<file path="src/rtl/axis_udp_filter_arb.sv">
// axis_udp_filter_arb: frame-level round-robin arbiter feeding one AXI-Stream filter through a 2-entry skid stage
module axis_udp_filter_arb #(
  parameter int NUM_PORTS = 2,
  parameter int CNT_WIDTH = 16
) (
  input  logic                         clk_i,
  input  logic                         s_rst_n_i,
  input  logic [NUM_PORTS-1:0]         s_axis_tvalid,
  input  logic [NUM_PORTS*64-1:0]      s_axis_tdata,
  input  logic [NUM_PORTS*8-1:0]       s_axis_tstrb,
  input  logic [NUM_PORTS-1:0]         s_axis_tlast,
  output logic [NUM_PORTS-1:0]         s_axis_tready,
  output logic                         m_axis_tvalid,
  output logic [63:0]                  m_axis_tdata,
  output logic [7:0]                   m_axis_tstrb,
  output logic                         m_axis_tlast,
  input  logic                         m_axis_tready,
  input  logic                         en_i,
  output logic                         busy_o,
  output logic [$clog2(NUM_PORTS)-1:0] grant_o,
  output logic [CNT_WIDTH-1:0]         frame_cnt_o
);
  localparam int DW = 64;
  localparam int SW = DW / 8;
  localparam int GW = $clog2(NUM_PORTS);
  typedef enum logic {IDLE, XFER} state_t;
  state_t state_q, state_d;
  logic [GW-1:0] grant_q, grant_d, pick;
  logic found;
  logic [1:0] cnt_q;
  logic [DW-1:0] hd_data_q, tl_data_q, in_data;
  logic [SW-1:0] hd_strb_q, tl_strb_q, in_strb;
  logic hd_last_q, tl_last_q, in_last, wr, rd, not_full;
  logic [CNT_WIDTH-1:0] frame_cnt_q;
  assign in_data  = s_axis_tdata[int'(grant_q)*DW +: DW];
  assign in_strb  = s_axis_tstrb[int'(grant_q)*SW +: SW];
  assign in_last  = s_axis_tlast[grant_q];
  assign not_full = cnt_q != 2'd2;
  assign wr = state_q == XFER && not_full && s_axis_tvalid[grant_q];
  assign rd = cnt_q != 2'd0 && m_axis_tready;
  assign m_axis_tvalid = cnt_q != 2'd0;
  assign m_axis_tdata  = hd_data_q;
  assign m_axis_tstrb  = hd_strb_q;
  assign m_axis_tlast  = hd_last_q;
  assign busy_o      = state_q == XFER;
  assign grant_o     = grant_q;
  assign frame_cnt_o = frame_cnt_q;
  always_comb begin
    s_axis_tready = '0;
    s_axis_tready[grant_q] = state_q == XFER && not_full;
  end
  // Scan starts one past the last grant so every requester gets a turn
  always_comb begin
    pick  = grant_q;
    found = 1'b0;
    for (int i = 1; i <= NUM_PORTS; i++)
      if (!found && s_axis_tvalid[GW'((int'(grant_q) + i) % NUM_PORTS)]) begin
        found = 1'b1;
        pick  = GW'((int'(grant_q) + i) % NUM_PORTS);
      end
  end
  always_comb begin
    state_d = (state_q == IDLE) ? ((en_i && found) ? XFER : IDLE) : ((wr && in_last) ? IDLE : XFER);
    grant_d = (state_q == IDLE && en_i && found) ? pick : grant_q;
  end
  always_ff @(posedge clk_i) begin
    if (!s_rst_n_i) begin
      state_q     <= IDLE;
      grant_q     <= GW'(NUM_PORTS - 1);
      cnt_q       <= 2'd0;
      hd_data_q   <= '0;
      hd_strb_q   <= '0;
      hd_last_q   <= 1'b0;
      tl_data_q   <= '0;
      tl_strb_q   <= '0;
      tl_last_q   <= 1'b0;
      frame_cnt_q <= '0;
    end else begin
      state_q <= state_d;
      grant_q <= grant_d;
      cnt_q   <= cnt_q + {1'b0, wr} - {1'b0, rd};
      if (rd && hd_last_q) frame_cnt_q <= frame_cnt_q + CNT_WIDTH'(1);
      if (wr && (cnt_q == 2'd0 || (cnt_q == 2'd1 && rd))) begin
        hd_data_q <= in_data;
        hd_strb_q <= in_strb;
        hd_last_q <= in_last;
      end else if (rd && cnt_q == 2'd2) begin
        hd_data_q <= tl_data_q;
        hd_strb_q <= tl_strb_q;
        hd_last_q <= tl_last_q;
      end
      if (wr && cnt_q == 2'd1 && !rd) begin
        tl_data_q <= in_data;
        tl_strb_q <= in_strb;
        tl_last_q <= in_last;
      end
    end
  end
endmodule

</file>
<file path="config.mk">
export PLATFORM = asap7
export DESIGN_NAME = axis_udp_filter_arb
export DESIGN_NICKNAME = d
export VERILOG_FILES = /design/src/rtl/axis_udp_filter_arb.sv
export SDC_FILE = /design/constraint.sdc
export NUM_CORES = 1
export LEC_CHECK = 0
export BUFFER_PORTS_ARGS = -buffer_cell BUFx2_ASAP7_75t_R
export CAP_MARGIN = 20
export CELL_PAD_IN_SITES_DETAIL_PLACEMENT = 2
export CELL_PAD_IN_SITES_GLOBAL_PLACEMENT = 2
export CORE_ASPECT_RATIO = 0.6
export CORE_MARGIN = 1.5
export CORE_UTILIZATION = 37
export CORNER = BC
export DETAILED_ROUTE_END_ITERATION = 7
export HOLD_SLACK_MARGIN = 3.0
export PLACE_DENSITY_LB_ADDON = 0.05
export SETUP_SLACK_MARGIN = 15.0
export SLEW_MARGIN = 30
export SYNTH_ARGS = -nofsm -noshare
export SYNTH_HDL_FRONTEND = slang
export SYNTH_SLANG_ARGS = --single-unit
</file>
<file path="constraint.sdc">
# times in ps, capacitances in fF
create_clock -name clk_i -period 300 [get_ports clk_i]
set_input_delay 30 -clock clk_i [delete_from_list [all_inputs] [get_ports clk_i]]
set_output_delay 30 -clock clk_i [all_outputs]
set_load 0.5 [all_outputs]
</file>
==> reports/qor.yml, run 1 <==
outcome:
  status: "completed"
die:
  initial_core_util_pct: 37.9
  core_area_um2: 336
  dieArea_um2: 468
  num_io_pins: 246
  die_y_um: 17.4
  fp.dieW_um: 26.9
  rows: 52
timing:
  tightest_slew_ps: 177
  holdWs_ps: 4.44
  fin_ws_ps: 46.7
  drv_slew: 0
  rsz0062_at_grt: "no"
  fmax_mhz: 3950
  fin_worst_skew_ps: 5.10
  tns_ps: 0
  post-route-period-util_pct: 84.4
  setup_violations: 0
  hold_viol: 0
  final.min_clock_period_ps: 253
  slew-limit-headroom_pct: 44.5
synthesis:
  ys_seq_area_share_pct: 38.0
  synth_cell_types: 26
  synth_comb_area_leader: "compound AO/OA/AOI/OAI gates"
  ys_seq_elements: 166
  synthXorXnorAreaFrac_pct: 0.928
  synth_simple_gate_area_share_pct: 24.6
  syn_area_per_cell_um2: 0.127
  synthCells: 1005
  synth_top_area_share_pct: 38.0
  synth_top_cell_by_area: "DFFHQNx1"
  synth_warnings: 1
  synth_compound_area_share_pct: 28.3
  synthTopCellsByArea: "DFFHQNx1, AND2x2, AOI211x1"
  synth_area_um2: 127
  synth_fa_ha_area_share_pct: 0
  synth_fp_nets: 1157
drt:
  drtIter0Drc: 160
  via_per_inst: 6.92
  wl_mm: 3.22
  firstDrtPassIters: 3
  antenna_left: 0
  post_drt_wl_per_cell_um: 2.39
  vias: 9334
  drc: 0
grt:
  grtUsageTotal_pct: 8.34
  grt_overflow_total: 0
  grt_max_degree: 77
  grt_pass1_vias: 9580
  grt_pass1_wl_mm: 5.04
critical_path:
  worstPathRequired_ps: 270
  criticalPathCategory: "reg2out"
  startpoint_type: "flip-flop"
  arrival_ps: 223
  crit_fanout: 76
  critPathCaptureType: "output port"
cts:
  htree_levels: 4
  clk_latency_ps: 59
  clockBufferDepth: 2
  cts_tree: "built"
  cts_root_buf: "BUFx8"
  cts_buffers: 17
  clk_pin_slew_worst_paths_ps: 10
  cts_sinks: 166
pwr:
  peakVddDrop_mv: 5.09
  power_per_cell_area_nw_per_um2: 14700
  leakage_nw: 105
placement:
  post-dp-hpwl_mm: 2.33
  portBuffers: 245
  place.gp.congestion: 0.523
  dpl_worst_slack_ps: 68.2
layout:
  nNetsFinal: 1383
  syn_to_final_growth_pct: 21.4
  n_antenna_cell: 0
  drive_gt1_share_pct: 58.1
run:
  drv_cap: 0
worst_hold_path:
  hold_path.class: "in2reg"
-- worst paths after layout --
| kind | start | to | slack, ps | cells after the start |
|---|---|---|---|---|
| worst max-delay path | grant_o$_SDFFE_PN1P_ | grant_o | 47 | 3 |
| worst min-delay path | s_rst_n_i | grant_o$_SDFFE_PN1P_ | 4 | 2 |
| worst max register to register | grant_o$_SDFFE_PN1P_ | m_axis_tdata[41]$_SDFFE_PN0P_ | 66 | 6 |
| worst min register to register | frame_cnt_o[14]$_SDFFE_PN0P_ | frame_cnt_o[14]$_SDFFE_PN0P_ | 49 | 2 |
-- timing repair --
item                      in CTS  in global routing
gates resized for setup        0                  0
setup buffers                  0                  0
hold endpoints to repair      22                  1
hold buffers                  23                  1
-- sequential cells by signal, summed over array words and instances (netlist names) --
signal,count
tl_strb_q,8
tl_last_q,1
tl_data_q,64
m_axis_tstrb,8
frame_cnt_o,16
m_axis_tdata,64
m_axis_tlast,1
busy_o,1
grant_o,1
cnt_q,2
-- where the power goes --
part	leakage, nW	switching, mW	internal (mW)
logic	69.5	0.123	0.148
clock network	8.02	0.382	0.740
registers	27.3	0.0129	0.866
total	105	0.518	1.75
-- layout by cell type (no fill, tap or decap), drive strengths merged --
| cell | count |
|---|---|
| INV | 103 |
| AND5 | 1 |
| DFFHQN | 166 |
| OA21 | 76 |
| AOI21 | 2 |
| OAI21 | 2 |
| OR2 | 5 |
| NAND3 | 1 |
| AO21 | 75 |
| BUF | 314 |
| AND2 | 232 |
| OR3 | 9 |
| OA211 | 73 |
| AND3 | 14 |
| OR4 | 4 |
| AOI211 | 73 |
| NAND2 | 84 |
| XNOR2 | 7 |
| OR5 | 3 |
-- per-layer routing --
metal	global-route usage [%]	vias to the layer above	wire [um]
M7	0	-	0
M6	0	0	0
M5	3.09	2	181
M4	3.08	194	196
M3	16.2	372	1470
M2	18.4	4983	1370
M1	-	3783	-
-- Yosys cell counts, drive strengths merged --
cell type / number
AND2: 232
AND3: 14
AND5: 1
AO21: 75
AOI21: 2
AOI211: 73
BUF: 82
DFFHQN: 166
INV: 96
NAND2: 84
NAND3: 1
OA21: 76
OA211: 73
OAI21: 2
OR2: 5
OR3: 9
OR4: 4
OR5: 3
XNOR2: 7
-- area by class of cell --
cell class | instances | area, um2
fill | 2219 | 181
inverter | 96 | 4.21
timing repair buffer | 289 | 21.8
clock buffer | 25 | 7.60
multi-input combinational | 661 | 68.8
sequential | 166 | 48.4
clock inverter | 7 | 0.539
tap | 104 | 3.03
-- logic make-up after synthesis --
family          after synthesis
buf+inv                     178
compound gates              301
xor+xnor                      7
simple gates                353
flops                       166
-- critical path: stages (launching register included) --
cell and delay [ps]:
DFFHQNx2 49, INVx2 9, BUFx3 53, BUFx2 30
-- per-stage QoR --
| stage | power [mW] | std cells | instance area [um2] | utilization [%] |
|---|---|---|---|---|
| 2_1_floorplan | 1.09 | 1005 | 127 | - |
| 3_3_place_gp | 1.17 | 1292 | 145 | 43.1 |
| 3_5_place_dp | 1.17 | 1292 | 145 | 43.1 |
| 4_1_cts | 2.29 | 1347 | 154 | 46.0 |
| 5_1_grt | 2.32 | 1348 | 154 | 46.0 |
| 6_report | 2.27 | 1348 | 154 | 46.0 |
No activity file was read; power rests on OpenSTA's default activity.
==> run 2, diff against run 1 <==
--- a/config.mk
+++ b/config.mk
@@ -5,13 +5,14 @@
 export SDC_FILE = /design/constraint.sdc
 export NUM_CORES = 1
 export LEC_CHECK = 0
+export ABC_AREA = 1
 export BUFFER_PORTS_ARGS = -buffer_cell BUFx2_ASAP7_75t_R
 export CAP_MARGIN = 20
 export CELL_PAD_IN_SITES_DETAIL_PLACEMENT = 2
 export CELL_PAD_IN_SITES_GLOBAL_PLACEMENT = 2
 export CORE_ASPECT_RATIO = 0.6
 export CORE_MARGIN = 1.5
-export CORE_UTILIZATION = 37
+export CORE_UTILIZATION = 35
 export CORNER = BC
 export DETAILED_ROUTE_END_ITERATION = 7
 export HOLD_SLACK_MARGIN = 3.0
==> constraint.sdc (replaced) <==
# times in ps, capacitances in fF
create_clock -name clk_i -period 245 [get_ports clk_i]
set_input_delay 24.5 -clock clk_i [delete_from_list [all_inputs] [get_ports clk_i]]
set_output_delay 24.5 -clock clk_i [all_outputs]
set_load 0.5 [all_outputs]
==> reports/qor.yml, run 2 <==
timing:
  hold_viol: 0
  holdWs_ps: 6.52
  fin_worst_skew_ps: 5.36
  rsz0062_at_grt: "yes"
  post-route-period-util_pct: 93.0
  fmax_mhz: 4390
  setup_violations: 0
  tns_ps: 0
  slew-limit-headroom_pct: 66.5
  drv_slew: 0
  tightest_slew_ps: 107
  final.min_clock_period_ps: 228
placement:
  portBuffers: 245
  place.gp.congestion: 0.527
  post-dp-hpwl_mm: 2.51
pwr:
  seqPwrFrac_pct: 36.3
  sw_frac_of_total_pct: 28.8
  internal-power_mw: 2.25
  peakVddDrop_mv: 7.02
  clkPwrFrac_pct: 39.6
  p_sw_mw: 0.913
  power_per_cell_area_nw_per_um2: 19000
  leakage_nw: 107
  p_comb_share_pct: 24.2
synthesis:
  syn_area_per_cell_um2: 0.130
  synth_top_area_share_pct: 35.9
  synthTopCellsByArea: "DFFHQNx1, AOI21x1, OAI21x1"
  synth_fp_nets: 1189
  ys_seq_elements: 166
  synthCells: 1037
  ys_seq_area_share_pct: 35.9
  synth-async-reset-ratio_pct: 0
  ys.flop_type: "DFFHQNx1"
  synthMostInstantiatedCell: "DFFHQNx1"
  synth_cell_types: 27
  synth_warnings: 1
  synth_area_um2: 135
  synth_top_cell_by_area: "DFFHQNx1"
  synth.top_cells.by_count: "DFFHQNx1, AOI21x1, OAI21x1"
die:
  fp.dieW_um: 28.3
  rows: 55
  num_io_pins: 246
  core_area_um2: 375
  dieArea_um2: 515
  die_y_um: 18.2
  initial_core_util_pct: 35.9
drt:
  drc: 0
  wl_mm: 3.42
  m2Wirelength_mm: 1.43
  topRoutingLayerUsed: "M5"
  route.m3.wl_mm: 1.54
  dr_wl_m4_um: 233
  vias: 9965
  post_drt_wl_per_cell_um: 2.27
  via_per_inst: 6.63
  firstDrtPassIters: 3
  drtIter0Drc: 108
  antenna_left: 0
critical_path:
  critical-path-top-delay-family: "simple AND/OR/NAND/NOR gates"
  criticalPathCategory: "reg2reg"
  startpoint_type: "flip-flop"
  timing.critical_path.buf_inv: 3
  slowest_delay_ps: 50
  slowest_stage: "DFFHQNx2"
  startpoint: "grant_o$_SDFFE_PN1P_"
  crit_fanout: 24
  critPathCaptureType: "flip-flop"
  worstPathRequired_ps: 291
  r2r_start: "grant_o$_SDFFE_PN1P_"
  arrival_ps: 274
  crit_chain: "BUFx6f, NAND2x1, OAI21x1, NAND2x2, NOR2x2, NAND2x2, BUFx3, BUFx6f, OAI21x1, AOI21x1"
layout:
  drive_gt1_share_pct: 42.6
  syn_to_final_growth_pct: 23.7
  final_cell_mix: "BUFx2, DFFHQNx1, AOI21x1"
  n_antenna_cell: 0
  nNetsFinal: 1506
  layout_commonest_cell: "BUFx2"
outcome:
  status: "completed"
cts:
  cts_root_buf: "BUFx8"
  clk_latency_ps: 61
  htree_levels: 4
  cts_tree: "built"
  clk_pin_slew_worst_paths_ps: 11
  cts_sinks: 166
  clockBufferDepth: 2
  cts_buffers: 17
grt:
  grtUsageTotal_pct: 8.15
  grt_pass1_vias: 9865
  grt_overflow_total: 0
  grt_max_degree: 43
  grt_pass1_wl_mm: 5.30
worst_hold_path:
  hold_path.class: "in2reg"
  min-delay-start: "s_axis_tdata[5]"
run:
  drv_cap: 0
## run 2: kinds of logic (layout without fill, tap and decap cells)
| group | count (synthesis) | count (layout) | share of synthesized area (%) |
|---|---|---|---|
| AOI/OAI and AO/OA | 463 | 463 | 37.6 |
| xor gates and xnor gates | 1 | 1 | 0.119 |
| buffers and inverters | 187 | 516 | 11.2 |
| DFF | 166 | 166 | 35.9 |
| and+or+nand+nor | 220 | 220 | 15.1 |
## run 2: repair_timing
item | CTS | global route
setup buffers | 3 | 10
hold buffers | 78 | 0
gates cloned | 2 | 0
hold endpoints to repair | 150 | 0
gates resized for setup | 5 | 10
endpoints found under the setup margin | 2 | 35
pin swaps | 0 | 5
## run 2: layout make-up
type / instances / area [um2]
Multi-Input combinational cell: 684 / 71.3
Tap cell: 138 / 4.02
Clock buffer: 22 / 6.49
Inverter: 102 / 4.53
Clock inverter: 9 / 0.758
Sequential cell: 166 / 48.4
Timing Repair Buffer: 383 / 31.1
Fill cell: 2474 / 209
## run 2: path summary, 6_finish.rpt
check	endpoint	slack [ps]	cells after the start
max	tl_data_q[31]$_SDFFE_PN0P_	17	10
min	tl_data_q[5]$_SDFFE_PN0P_	7	5
max reg2reg	tl_data_q[31]$_SDFFE_PN0P_	17	10
min reg2reg	tl_data_q[19]$_SDFFE_PN0P_	36	1
## run 2: power by group through the flow
stage | Sequential, mW | Clock (mW) | Combinational (mW)
after floorplan | 1.18 | 0 | 0.569
after global placement | 1.18 | 0 | 0.726
after detailed placement | 1.18 | 0 | 0.728
after CTS | 1.15 | 1.27 | 0.767
after global routing | 1.15 | 1.30 | 0.809
final | 1.15 | 1.25 | 0.766
## run 2: routing by layer
layer / GRT usage [%] / vias to the layer above
M1: - / 4055
M2: 18.2 / 5356
M3: 15.7 / 371
M4: 3.19 / 183
M5: 2.76 / 0
M6: 0 / 0
M7: 0 / -
## run 2: worst register-to-register path: stages, from the launching register on
cell	delay [ps]
DFFHQNx2	50
BUFx6f	18
NAND2x1	10
OAI21x1	14
NAND2x2	15
NOR2x2	12
NAND2x2	22
BUFx3	19
BUFx6f	20
OAI21x1	23
AOI21x1	11
## run 2: per-stage QoR
step,area [um2],instances,util [%],worst slack [ps],power (mW)
after CTS,165,1494,44.0,17.2,3.19
after global routing,167,1504,44.4,10.8,3.26
after global placement,151,1380,40.4,33.5,1.90
after detailed placement,151,1380,40.4,30.0,1.91
final,167,1504,44.4,17.2,3.17
after floorplan,135,1037,-,52.8,1.74
